===== src/rtl/relu_maxpool2x2_stream.sv =====
// ReLU + 2x2 stride-2 max pooling over a channel-major raster stream.
// Top-row pair maxima live in a half-width line buffer; one output register with valid/ready.
module relu_maxpool2x2_stream #(
  parameter int DATA_W    = 16,
  parameter int IN_HEIGHT = 4,
  parameter int IN_WIDTH  = 4,
  parameter int CHANNELS  = 2
) (
  input  logic                     clk,
  input  logic                     rst_n,
  input  logic                     in_valid,
  output logic                     in_ready,
  input  logic signed [DATA_W-1:0] in_data,
  output logic                     out_valid,
  input  logic                     out_ready,
  output logic signed [DATA_W-1:0] out_data,
  output logic                     out_last
);

  localparam int CW  = $clog2(IN_WIDTH);
  localparam int RW  = $clog2(IN_HEIGHT);
  localparam int CHW = (CHANNELS > 1) ? $clog2(CHANNELS) : 1;
  localparam int HW  = IN_WIDTH / 2;
  localparam int LBW = (HW > 1) ? $clog2(HW) : 1;

  logic [CW-1:0]  col;
  logic [RW-1:0]  row;
  logic [CHW-1:0] ch;
  logic [LBW-1:0] lb_idx;

  logic signed [DATA_W-1:0] hold;
  logic signed [DATA_W-1:0] linebuf [HW];
  logic signed [DATA_W-1:0] m_pair, m_win, relu;

  logic accept, col_end, row_end, ch_end, win_end;

  assign in_ready = !out_valid || out_ready;
  assign accept   = in_valid && in_ready;
  assign col_end  = (col == CW'(IN_WIDTH - 1));
  assign row_end  = (row == RW'(IN_HEIGHT - 1));
  assign ch_end   = (ch == CHW'(CHANNELS - 1));
  assign win_end  = row[0] && col[0];
  assign lb_idx   = LBW'(col >> 1);

  // Pair max feeds both the line buffer (top row) and the window max (bottom row).
  assign m_pair = (in_data > hold) ? in_data : hold;
  assign m_win  = (linebuf[lb_idx] > m_pair) ? linebuf[lb_idx] : m_pair;
  assign relu   = m_win[DATA_W-1] ? '0 : m_win;

  always_ff @(posedge clk or negedge rst_n) begin
    if (!rst_n) begin
      col  <= '0;
      row  <= '0;
      ch   <= '0;
      hold <= '0;
    end else if (accept) begin
      col <= col_end ? '0 : col + 1'b1;
      if (col_end) begin
        row <= row_end ? '0 : row + 1'b1;
        if (row_end) ch <= ch_end ? '0 : ch + 1'b1;
      end
      if (!col[0]) hold <= in_data;
    end
  end

  // Always written on a top row before the matching bottom row reads it; no reset needed.
  always_ff @(posedge clk) begin
    if (accept && !row[0] && col[0]) linebuf[lb_idx] <= m_pair;
  end

  always_ff @(posedge clk or negedge rst_n) begin
    if (!rst_n) begin
      out_valid <= 1'b0;
      out_data  <= '0;
      out_last  <= 1'b0;
    end else if (accept && win_end) begin
      out_valid <= 1'b1;
      out_data  <= relu;
      out_last  <= row_end && col_end && ch_end;
    end else if (out_ready) begin
      out_valid <= 1'b0;
    end
  end

endmodule

===== config.mk =====
export PLATFORM = ihp-sg13g2
export DESIGN_NAME = relu_maxpool2x2_stream
export DESIGN_NICKNAME = d
export VERILOG_FILES = /design/src/rtl/relu_maxpool2x2_stream.sv
export SDC_FILE = /design/constraint.sdc
export NUM_CORES = 1
export LEC_CHECK = 0
export ABC_AREA = 1
export ABC_CLOCK_PERIOD_IN_PS = 6300
export BUFFER_PORTS_ARGS = -buffer_cell sg13g2_buf_2
export CORE_MARGIN = 24
export CORE_UTILIZATION = 65
export DETAILED_ROUTE_END_ITERATION = 10
export GPL_TIMING_DRIVEN = 0
export PLACE_DENSITY = 0.88
export REMOVE_ABC_BUFFERS = 1
export SETUP_SLACK_MARGIN = 0.02
export SYNTH_ARGS = -nofsm -noshare
export SYNTH_HDL_FRONTEND = slang
export SYNTH_SLANG_ARGS = --single-unit

===== constraint.sdc =====
create_clock -name clk -period 6.3 [get_ports clk]
set_input_delay 1.89 -clock clk [delete_from_list [all_inputs] [get_ports clk]]
set_output_delay 1.89 -clock clk [all_outputs]
set_load 0.01 [all_outputs]

# == Word level (Yosys, flattened, before mapping) ==
# Memory sizes are Yosys's and may differ from the RTL's.
# Index checks and enable logic that the tools add are counted.
# word_totals
register_bits,39
latchBits,0
ram_bits,32
mem_bits_ro,0
in_bits,20
output_inout_bits,19
elab_cells,40
memories,1
# mem_list
name,depth,width,read_ports,rd_clocked_by_memory_dff,wr,line_no,rtl
linebuf,2,16,1,0,1,32,logic signed [DATA_W-1:0] linebuf [HW];
# classes
add_sub_neg,3
n_mul,0
n_div,0
n_lt_le_gt_ge,2
n_eq_ne,2
shifts,0
mux,10
bitwise,1
n_reduce_logical,14
# ops
operator,n
$gt 16x16->1,2
$mux 16,2
$mux 15,1
$logic_and 1x1->1,7
$mux 1,5
$add 2x1->2 const B,2
$eq 2x2->1 const B,2
$mux 2,2
$reduce_and 2->1,2
$reduce_and 3->1,1
$logic_not 1->1,2
$reduce_bool 2->1,1
$add 1x1->1 const B,1
$logic_or 1x1->1,1
$not 1->1,1

# == Depth between registers and ports, before layout ==
# Gate-level depths: netlist (run 1).
# depth
word_depth,7
depth_mapped,35
ltp_nobuf,33

# == Least setup slack after synthesis (run 1) ==
# Ideal clock, no wire load.
# synth_timing
path_type,input to output
from,input out_ready
to,output in_ready
arrival_time_ns,2.020
t_required_ns,4.410
slack_ns,2.390
stages,1
path_buffers,0
cell_sequence,nand2b_1
# synth_via
elab_chain_len,1
# synth_lines
item,line_no,rtl
from (decl),15,"input logic out_ready,"
$logic_or 1x1->1,37,assign in_ready = !out_valid || out_ready;
to (decl),12,"output logic in_ready,"
# No other way between the ends.

# == Worst setup path after layout (run 1) ==
# layout_timing
from,input in_data[10]
to,register out_data[3]
# layout_via
elab_chain_len,5
# layout_lines
item,line_no,rtl
from (decl),13,"input logic signed [DATA_W-1:0] in_data,"
$gt 16x16->1,46,assign m_pair = (in_data > hold) ? in_data : hold;
$mux 16 *,46,
$gt 16x16->1,47,assign m_win = (linebuf[lb_idx] > m_pair) ? linebuf[lb_idx] : m_pair;
$mux 16 *,47,
$mux 15 *,48,assign relu = m_win[DATA_W-1] ? '0 : m_win;
to (signal assigned),78,out_data <= relu;
to (decl),16,"output logic signed [DATA_W-1:0] out_data,"
# Mark *: on every way between the ends. The rest lies on a longest branch, timed or not.
# A chain may end at the register's enable or synchronous reset.

==> summary.md, run 1 <==
| Metric | Value |
|---|---|
| Clock slew at reported path FFs | 0.03 ns |
| Yosys warnings | 1 |
| CTS Buf Count | 17 |
| Max Freq | 212.8 MHz |
| Via count | between 3k and 4k |
| DP Wirelength | 11310 um |
| Tmin final | 4.698 ns |
| Number of setup violations in the final report | 0 |
| Synth unique cells | 32 |
| Worst Reg2Reg Path Length in Cells | 24 |
| Reg-to-Reg End | out_data[3]$_DFFE_PN0P_ |
| Setup TNS | 0 ns |
| Core ar. | around 0.011 mm^2 |
| Pins over their fanout limit | 1 |
| # placed instances | about 640 |
| RR Startpoint | hold[10]$_DFFE_PN0P_ |
| Synth top area cells | dfrbpq_1 45%, nand2_1 11%, nor2_1 5.6% |
| GPL Wtd Cong | between 0.5 and 0.6 |
| Clock latency on the worst-skew pair | approximately 0.34 ns |
| Metal3 wire len | 6266 um |
| Nets | approximately 680 |
| Combinational group share of total power | a little over two fifths |
| # diodes | 0 |
| Clock Power Share | 14.2% |
| Post-Synthesis Cells | between 500 and 600 |
| DR top layer | Metal4 |
| Post-cts resize count | 0 |
| Tightest Pin Transition | between 0.3 and 0.4 ns |
| Worst Setup End Kind | flip-flop |
| Clock skew | about 0.0048 ns |
| Commonest cells post-synth | 118 x nand2_1, 70 x dfrbpq_1, 58 x nor2_1 |
| Top_reg_cell synth | dfrbpq_1 |
| Slowest cell delay on critical path | roughly 0.30 ns |
| Metal2 wire length | approximately 7300 um |
| Hold Buf Count CTS | 0 |
| Crit-path max FO | 8 |
| Most used cell, CP | nand2_2 |
| Outcome | finished with violations |
| Initial antenna violation count | 0 |
| First-pass GRT wire length | approximately 23000 um |
| Crit path launch | in_data[10] |
| Routed Antenna Nets | 0 |
| Crit. path cell count | 27 |
| Final Slew Violations | 0 |
| Switching portion of total power | between 30% and 40% |
| Post-synth top area share | 45.35% |
| Critical path's slowest cell | o21ai_1 |
| CP arrival | around 4.9 ns |
| Count leader, synth | nand2_1 |
| CP Launch Type | input port |
| Metal4 WL | around 850 um |
| Port bufs | 37 |
| Die X | 155.9 um |
| Total net switching power | ~0.00083 W |
| Effective utilization at floorplan | approximately 70% |
| Worst min-delay path class | reg2reg |
| Root Driver | buf_4 |
| Final hold violations | 0 |
| Buffers & Inverters on Critical Path | 7 |
| Internal power | about 0.0014 W |
| Sequential share of the synthesized area | ~45% |
| Violations in the final reports | fanout limit |
| WL per Instance | around 22 um |
| Final period utilization | around three quarters |
| Power Density | roughly 260 mW/mm^2 |
| RSZ-0062 raised after global routing | false |
| Row cnt | 27 |
| Max_cap viols | 0 |
| # DRC | 0 |
| Tap cells | 0 |
| GR Overflow Total | 0 |
| R2R Setup Slk | approximately 3 ns |
| CTS tree | done |
| Synthesis-stage register bit count | 70 |
| WL final | about 14000 um |
| Critical path type | in2reg |
| Pin count of the biggest net entering global routing | 17 |
| Sink Count | 70 |
| Maximum VDD drop | 0.004103 V |
| Fin cells | 666 |
| Reg power frac | ~43% |
| Max clock buf depth | 2 |
| H-tree levels | 4 |
| Gr usage total | 8.407% |
| Slew HR | between 80% and 90% |
| Largest delay share family, worst path | simple AND/OR/NAND/NOR gates |
| Avg Cell Area, Syn | 13.75 um^2 |
| Required @ worst endpoint | between 6 and 7 ns |
| Drt first pass iters | 4 |
| Area Growth Syn to Fin | 13.82% |
| Die area | around 0.024 mm^2 |
| Vias in the first global route | between 3k and 4k |
| Share of layout cells above drive strength 1 | between 10% and 20% |
| IO Count | 39 |
| DR iter-0 viols | 298 |
| Vias per inst | around 5.8 |
| Synth area leader | dfrbpq_1 |
| Setup bufs post-CTS | 0 |
| Crit path capture | out_data[3]$_DFFE_PN0P_ |
| Die span in y | 155.9 um |
| Leak Pwr | around 200 nW |
| Mapped Area | ~0.0076 mm^2 |
==> area by class of cell <==
| class | count | area, um^2 |
|---|---|---|
| clock buffer | 17 | 391.9 |
| fill | 500 | 2366 |
| clock inverter | 10 | 54.43 |
| sequential | 70 | 3429 |
| inverter | 54 | 323.0 |
| tie | 33 | 239.5 |
| multi-input combinational | 402 | 3522 |
| timing repair buffer | 80 | 647.7 |
==> worst min-delay path by stage <==
stage	from	to	slack, ns	cells past startpoint
detailed placement	row[1]$_DFFE_PN0P_	row[1]$_DFFE_PN0P_	0.27	1
global placement	row[1]$_DFFE_PN0P_	row[1]$_DFFE_PN0P_	0.27	1
floorplan	row[1]$_DFFE_PN0P_	row[1]$_DFFE_PN0P_	0.26	1
global route	row[1]$_DFFE_PN0P_	row[1]$_DFFE_PN0P_	0.31	1
finish	row[1]$_DFFE_PN0P_	row[1]$_DFFE_PN0P_	0.29	1
CTS	row[1]$_DFFE_PN0P_	row[1]$_DFFE_PN0P_	0.29	1
==> flip-flops by register name (all words and copies together) (netlist names) <==
signal and cells:
col 2, out_last 1, row 2, hold 16, linebuf 32, out_valid 1
out_data 15, ch 1
==> layout by cell type, fill, tap and decap left out <==
cell type  synthesis  routed
nand2_1          118     118
dfrbpq_1          70      70
nor2_1            58      58
inv_1             44      54
nand3_1           45      45
o21ai_1           44      44
buf_1             15      43
buf_2              3      37
a21oi_1           35      35
nand2b_1          32      32
tiehi              1      32
nand2_2           24      24
buf_8              2      16
inv_2              7       7
nor3_2             6       6
a22oi_1            5       5
nor2b_1            5       5
xnor2_1            5       5
nor2_2             4       4
nor3_1             4       4
and2_1             4       4
inv_4              3       3
xor2_1             3       3
a221oi_1           2       2
nand4_1            2       2
nand3b_1           2       2
and3_1             1       1
nor2b_2            1       1
nor4_2             1       1
a21oi_2            1       1
tielo              1       1
buf_4              0       1
==> per-stage QoR <==
step	cell area [um^2]	total power, W	util (%)	setup WS (ns)	hold slack [ns]
after floorplan	7513	0.001639	-	2.215	0.2560
after global placement	7849	0.001844	71.53	1.505	0.2669
after detailed placement	8161	0.001939	74.37	1.286	0.2740
after CTS	8608	0.002270	78.44	1.611	0.2878
after global routing	8608	0.002431	78.44	1.327	0.3068
final	8608	0.002270	78.44	1.602	0.2885
==> per-layer routing <==
metal,global-route usage [%],vias up
Metal3,12.90,128
Metal4,0.1699,0
Metal2,21.56,1700
Metal5,0,-
Metal1,-,2016
==> power by group through the flow <==
stage | clock (W) | sequential, W | combinational [W]
after floorplan | 0 | 0.000978 | 0.000661
after global placement | 0 | 0.000984 | 0.000860
after detailed placement | 0 | 0.000981 | 0.000958
after CTS | 0.000326 | 0.000976 | 0.000968
after global routing | 0.000344 | 0.000995 | 0.00109
final | 0.000321 | 0.000976 | 0.000972
==> cell families (layout without fill, tap and decap cells) <==
group,after synthesis,after routing,synth area share [%]
flip-flops,70,70,45.35
XOR/XNOR,8,8,1.536
AND/OR/NAND/NOR,307,307,34.26
buffers and inverters,76,161,7.894
other,2,33,0.1919
AO/OA/AOI/OAI,87,87,10.77
(Power assumes the default switching activity.)
==> inputs of run 2 (changes only) <==
--- a/config.mk
+++ b/config.mk
@@ -5,14 +5,14 @@
 export SDC_FILE = /design/constraint.sdc
 export NUM_CORES = 1
 export LEC_CHECK = 0
-export ABC_AREA = 1
-export ABC_CLOCK_PERIOD_IN_PS = 6300
+export ABC_AREA = 0
+export ABC_CLOCK_PERIOD_IN_PS = 4300
 export BUFFER_PORTS_ARGS = -buffer_cell sg13g2_buf_2
 export CORE_MARGIN = 24
-export CORE_UTILIZATION = 65
+export CORE_UTILIZATION = 55
 export DETAILED_ROUTE_END_ITERATION = 10
 export GPL_TIMING_DRIVEN = 0
-export PLACE_DENSITY = 0.88
+export PLACE_DENSITY = 0.78
 export REMOVE_ABC_BUFFERS = 1
 export SETUP_SLACK_MARGIN = 0.02
 export SYNTH_ARGS = -nofsm -noshare
==> constraint.sdc (replaced) <==
create_clock -name clk -period 4.3 [get_ports clk]
set_input_delay 1.29 -clock clk [delete_from_list [all_inputs] [get_ports clk]]
set_output_delay 1.29 -clock clk [all_outputs]
set_load 0.01 [all_outputs]
==> run 2 against run 1 <==
The run still ends with fanout limit unresolved. Global-route usage grew 0.47 points. Final cell count shrank 2.6%. Routed wire length grew 30%. Non-clock buffer count grew 2. First-iteration DRC count grew 29%. Critical path depth shrank 14. Clock skew is essentially flat. Clock-buffer cell count is the same. Synthesized cell count grew 3.5%. Critical endpoint is now out_data[5]$_DFFE_PN0P_. Worst hold slack is essentially flat.
==> summary.md, run 2 <==
| Metric | Value |
|---|---|
| Outcome | finished with violations |
| Violations in the final reports | fanout limit |
| Post-placement cell area | 0.008807 mm^2 |
| Gr usage total | around 8.9% |
| GPL Wtd Cong | 0.4607 |
| Count leader, synth | dfrbpq_1 |
| CP Launch Type | input port |
| Post-synthesis xor/xnor area fraction | approximately 5.6% |
| Max_cap viols | 0 |
| Nets | around 660 |
| Post-synth top area share | roughly two fifths |
| Synth area leader | dfrbpq_1 |
| Biggest regs | linebuf: 32 flops, hold: 16 flops, out_data: 15 flops |
| Top_reg_cell synth | dfrbpq_1 |
| Crit-path max FO | 8 |
| Commonest cells post-synth | 70 x dfrbpq_1, 64 x o21ai_1, 44 x nand2_1 |
| Compound-Gate Fraction of Synth Area | around 16% |
| Row cnt | 32 |
| Die X | 172.8 um |
| Post-Synthesis Cells | between 500 and 600 |
| # DRC | 0 |
| Final hold violations | 0 |
| # diodes | 0 |
| Max reg flops | 32 |
| Die span in y | around 170 um |
| WL per Instance | roughly 29 um |
| Setup bufs post-CTS | 0 |
| Switching portion of total power | a little over a third |
| Root Driver | buf_4 |
| CTS Buf Count | 17 |
| Max clock buf depth | 2 |
| Clock skew | 0.004659 ns |
| Commonest non-fill, non-tap cell in the layout | dfrbpq_1 |
| Critical path type | in2reg |
| Metal2 wire length | 9250 um |
| Tightest Pin Transition | about 0.28 ns |
| Area Growth Syn to Fin | 8.097% |
| Number of setup violations in the final report | 0 |
| Port bufs | 37 |
| Leak Pwr | just over 400 nW |
| IO Count | 39 |
| Slew HR | roughly nine tenths |
| Synthesis-stage register bit count | 70 |
| Vias in the first global route | 4312 |
| Setup ws final | between 0.9 and 1 ns |
| Die area | approximately 0.030 mm^2 |
| Largest family of logic cells by synthesized area | simple AND/OR/NAND/NOR gates |
| Fin area | around 0.009 mm^2 |
| Internal power | roughly 0.0022 W |
| Required @ worst endpoint | approximately 4.5 ns |
| Tap cells | 0 |
| RSZ-0062 raised after global routing | false |
| H-tree levels | 4 |
| Worst hold slack | a little under 0.3 ns |
| First-pass GRT wire length | between 20000 and 30000 um |
| Yosys warnings | 1 |
| Routed Antenna Nets | 0 |
| WL final | between 15000 and 20000 um |
| Synth top area cells | dfrbpq_1 40%, mux2_1 8.3%, o21ai_1 6.8% |
| Power Density | 361.6 mW/mm^2 |
| Worst Setup End Kind | flip-flop |
| Place WS | 0.5951 ns |
| Reg power frac | 43.7% |
| DR iter-0 viols | 384 |
| Largest Register | linebuf |
| Share of layout cells above drive strength 1 | a little over 9% |
| Clock Power Share | 14.5% |
| Maximum VDD drop | approximately 0.0044 V |
| Combinational group share of total power | 41.9% |
| Synth unique cells | 36 |
| Drt first pass iters | 5 |
| Tmin final | 3.389 ns |
| Sink Count | 70 |
| Simple-gate area share of the yosys netlist | 19.54% |
| Total net switching power | 0.001187 W |
| Finished Core Util | between 60% and 70% |
| Most frequent cells in the layout | 70 x dfrbpq_1, 64 x o21ai_1, 50 x inv_1 |
| Hold Buf Count CTS | 0 |
| Vias per inst | 6.826 |
| CP arrival | approximately 3.6 ns |
| Final period utilization | between 70% and 80% |
| Mapped Area | around 0.0086 mm^2 |
| Total Power | roughly 0.0033 W |
| Worst min-delay path class | reg2reg |
| Clock latency on the worst-skew pair | roughly 0.34 ns |
| Avg Cell Area, Syn | about 15 um^2 |
| Pins over their fanout limit | 1 |
| CTS tree | done |
| Initial antenna violation count | 0 |
| Via count | 4430 |
| Post-synthesis mux area share | 8.267% |
| Clock slew at reported path FFs | around 0.030 ns |
| Sequential share of the synthesized area | 40.06% |
| DP Wirelength | around 14000 um |
| Max Freq | around 300 MHz |
| Metal4 WL | ~1400 um |
| Pin count of the biggest net entering global routing | 17 |
| Core ar. | roughly 0.015 mm^2 |
| Metal3 wire len | 8021 um |
| Final Slew Violations | 0 |
| Effective utilization at floorplan | ~57% |
| GR Overflow Total | 0 |
| Post-cts resize count | 0 |
run 2: cell count changes after synthesis, sizes merged, moves of 16 or more:
cell	change
xnor2	+18
buf	+38
o21ai	+20
a22oi	+16
nand2b	-17
nand2	-98
nand3	-20
nor2	-32
mux2	+39
run 2: cells by family (layout without fill, tap and decap cells):
| group | Yosys count | in the layout |
|---|---|---|
| buf+inv | 101 | 150 |
| compound gates | 138 | 138 |
| other cells | 2 | 33 |
| mux | 39 | 39 |
| simple gates | 186 | 186 |
| xor+xnor | 33 | 33 |
| flops | 70 | 70 |
run 2: per-stage QoR:
stage,TNS (ns),std cells
after global routing,0,649
after global placement,-0.1074,577
after detailed placement,0,622
after floorplan,0,540
final,0,649
after CTS,0,649
run 2: routing by layer:
metal,global-route usage [%],part of all wire (%)
Metal2,23.11,49
Metal4,0.4597,7.7
Metal3,13.12,43
Metal5,0,0.45
run 2: worst paths after layout:
kind                                     from                        to  slack [ns]  cells after the start
min reg2reg                    ch$_DFFE_PN0P_            ch$_DFFE_PN0P_        0.29                      1
min in group asynchronous               rst_n  out_data[13]$_DFFE_PN0P_        1.39                      2
max                               in_data[14]   out_data[5]$_DFFE_PN0P_        0.91                     13
max reg2reg                col[1]$_DFFE_PN0P_   out_data[5]$_DFFE_PN0P_        1.68                     12
max in group asynchronous               rst_n       hold[6]$_DFFE_PN0P_        2.31                      4
min                            ch$_DFFE_PN0P_            ch$_DFFE_PN0P_        0.29                      1
run 2: area by class of cell:
class	count	area (um^2)
sequential	70	3429
timing repair buffer	82	662.3
inverter	41	228.6
clock buffer	17	391.9
clock inverter	10	54.43
multi-input combinational	396	4248
tie	33	239.5
fill	797	5784
run 2: worst max-delay path, stage by stage:
cell,delay (ns)
buf_2,0.06
buf_1,0.17
xor2_1,0.12
nor4_2,0.23
nand4_1,0.20
or4_1,0.26
a21oi_2,0.12
nor2_2,0.09
buf_1,0.22
mux2_1,0.18
a221oi_1,0.23
buf_1,0.29
o21ai_1,0.11
run 2: power groups by stage:
stage	combinational (W)	clock, W	sequential (W)
global route	0.00154	0.000517	0.00149
detailed placement	0.00137	0	0.00147
global placement	0.00125	0	0.00148
floorplan	0.000941	0	0.00145
finish	0.00140	0.000484	0.00146
CTS	0.00138	0.000487	0.00146
==> inputs of run 3 (changes only) <==
--- a/config.mk
+++ b/config.mk
@@ -5,11 +5,11 @@
 export SDC_FILE = /design/constraint.sdc
 export NUM_CORES = 1
 export LEC_CHECK = 0
-export ABC_AREA = 0
-export ABC_CLOCK_PERIOD_IN_PS = 4300
+export ABC_AREA = 1
+export ABC_CLOCK_PERIOD_IN_PS = 3000
 export BUFFER_PORTS_ARGS = -buffer_cell sg13g2_buf_2
 export CORE_MARGIN = 24
-export CORE_UTILIZATION = 55
+export CORE_UTILIZATION = 54
 export DETAILED_ROUTE_END_ITERATION = 10
 export GPL_TIMING_DRIVEN = 0
 export PLACE_DENSITY = 0.78
==> constraint.sdc (replaced) <==
create_clock -name clk -period 3 [get_ports clk]
set_input_delay 0.9 -clock clk [delete_from_list [all_inputs] [get_ports clk]]
set_output_delay 0.9 -clock clk [all_outputs]
set_load 0.01 [all_outputs]
==> run 3 against run 2 <==
The flow still finishes with violations (fanout limit). Via count decreased by 9.4%. First-iteration DRC count decreased by 30%. Routed wire length decreased by 18%. Critical path type unchanged.
==> summary.md, run 3 (synthesis results as in run 1) <==
| Metric | Value |
|---|---|
| CTS tree | done |
| WL final | 15390 um |
| Fin area | just over 0.009 mm^2 |
| Core ar. | between 0.01 and 0.015 mm^2 |
| Most frequent cells in the layout | 106 x nand2_1, 70 x dfrbpq_1, 68 x buf_1 |
| Port bufs | 37 |
| Routed Antenna Nets | 0 |
| RR Startpoint | hold[9]$_DFFE_PN0P_ |
| Tap cells | 0 |
| DP Wirelength | roughly 11000 um |
| First-pass GRT wire length | between 20000 and 25000 um |
| Hold path start | row[1]$_DFFE_PN0P_ |
| Required @ worst endpoint | between 3 and 4 ns |
| Violations in the final reports | fanout limit |
| Share of layout cells above drive strength 1 | approximately 18% |
| Crit-path max FO | 8 |
| Sink Count | 70 |
| Slew HR | between 80% and 90% |
| Area Growth Syn to Fin | 19.82% |
| Number of setup violations in the final report | 0 |
| Hold EP | row[1]$_DFFE_PN0P_ |
| CP Launch Type | input port |
| Initial antenna violation count | 0 |
| # DRC | 0 |
| CTS Buf Count | 17 |
| GPL Wtd Cong | approximately 0.5 |
| Largest Register | linebuf |
| Vias per inst | approximately 5.7 |
| DR top layer | Metal5 |
| Reg-to-Reg End | out_data[9]$_DFFE_PN0P_ |
| Hold Buf Count CTS | 0 |
| Pin count of the biggest net entering global routing | 17 |
| Die X | roughly 170 um |
| Root Driver | buf_4 |
| Most used cell, CP | nand2_2 |
| Worst min-delay path class | reg2reg |
| Clock latency on the worst-skew pair | ~0.34 ns |
| Max clock buf depth | 2 |
| Clock slew at reported path FFs | approximately 0.03 ns |
| Metal4 WL | just under 800 um |
| Critical path type | in2reg |
| RSZ-0062 raised after global routing | true |
| Nets | ~710 |
| Worst Setup End Kind | flip-flop |
| Hold Path Cell Cnt | 1 |
| Final Slew Violations | 0 |
| Effective utilization at floorplan | a little under three fifths |
| Critical path's slowest cell | buf_1 |
| Die area | around 0.028 mm^2 |
| Max reg flops | 32 |
| Tightest Pin Transition | roughly 0.36 ns |
| Die span in y | roughly 170 um |
| Drt first pass iters | 5 |
| Tmin final | 2.983 ns |
| # diodes | 0 |
| Final period utilization | between 90% and 100% |
| Outcome | finished with violations |
| Via count | roughly 4k |
| Place WS | -0.7287 ns |
| Worst Reg2Reg Path Length in Cells | 29 |
| WL per Instance | 21.95 um |
| R2R Setup Slk | roughly 0.40 ns |
| Slowest cell delay on critical path | 0.18 ns |
| Vias in the first global route | 3978 |
| GR Overflow Total | 0 |
| CP arrival | around 3.2 ns |
| Metal2 wire length | 7824 um |
| Max Freq | between 300 and 400 MHz |
| Clock skew | around 0.004 ns |
| Commonest non-fill, non-tap cell in the layout | nand2_1 |
| Final hold violations | 0 |
| Pins over their fanout limit | 1 |
| Fillcell total | approximately 680 |
| Metal3 wire len | roughly 6700 um |
| DR iter-0 viols | 270 |
| IO Count | 39 |
| Row cnt | 30 |
| H-tree levels | 4 |
| Finished Core Util | 67.67% |
| Post-placement cell area | between 0.008 and 0.009 mm^2 |
| Gr usage total | 7.616% |
| Setup ws final | ~0.017 ns |
| Max_cap viols | 0 |
| Biggest regs | linebuf: 32 flops, hold: 16 flops, out_data: 15 flops |
-- run 3: changes by cell type in the layout (fill, tap and decap cells not counted), moves of 23 or more --
cell     before  now
nor2_1       29   56
mux2_1       39    0
nand2_1      44  106
buf_1        45   68
nand2_2       0   36
-- run 3: worst max path at each step --
stage / to / start / cells after the start
6_report: out_data[9]$_DFFE_PN0P_ / in_data[10] / 30
5_1_grt: out_data[9]$_DFFE_PN0P_ / in_data[14] / 29
4_1_cts: out_data[6]$_DFFE_PN0P_ / in_data[13] / 31
3_5_place_dp: out_data[6]$_DFFE_PN0P_ / in_data[13] / 28
3_3_place_gp: out_data[6]$_DFFE_PN0P_ / in_data[1] / 27
2_1_floorplan: out_data[0]$_DFFE_PN0P_ / in_data[13] / 22
-- run 3: through the flow --
stage | std cells | setup TNS (ns) | hold WS (ns)
3_5_place_dp | 639 | -10.63 | 0.2721
4_1_cts | 686 | 0 | 0.2826
3_3_place_gp | 596 | -18.23 | 0.2672
2_1_floorplan | 559 | -1.280 | 0.2560
6_report | 701 | 0 | 0.2820
5_1_grt | 701 | -1.376 | 0.3008
-- run 3: per-layer routing --
metal | vias up | GRT usage (%)
Metal5 | - | 0
Metal4 | 4 | 0.09574
Metal3 | 147 | 12.17
Metal2 | 1785 | 18.94
Metal1 | 2079 | -
-- run 3: worst max-delay path, delay by kind of cell --
| kind | cells | cell delay (ns) |
|---|---|---|
| AND/OR/NAND/NOR | 21 | 1.58 |
| buffers and inverters | 8 | 0.67 |
| AO/OA/AOI/OAI | 1 | 0.06 |
-- run 3: area by class of cell --
| cell class | count | area [um^2] | area share (%) |
|---|---|---|---|
| clock buffers | 17 | 391.9 | 4.325 |
| clock inverters | 10 | 54.43 | 0.6007 |
| inverters | 54 | 326.6 | 3.604 |
| multi-input cells | 402 | 3573 | 39.43 |
| flip-flops and latches | 70 | 3429 | 37.85 |
| tie cells | 33 | 239.5 | 2.643 |
| repair buffers | 115 | 1047 | 11.55 |
-- run 3: repair_timing --
action                                  4_1_cts  5_1_grt
endpoints found under the setup margin       15       17
pin swaps                                     4       11
gates resized for setup                      14       24
setup buffers                                21       18
Power of run 3 is left out: the tool's default activity adds up to more than one toggle a clock period on the data nets, which glitch-free logic cannot reach.
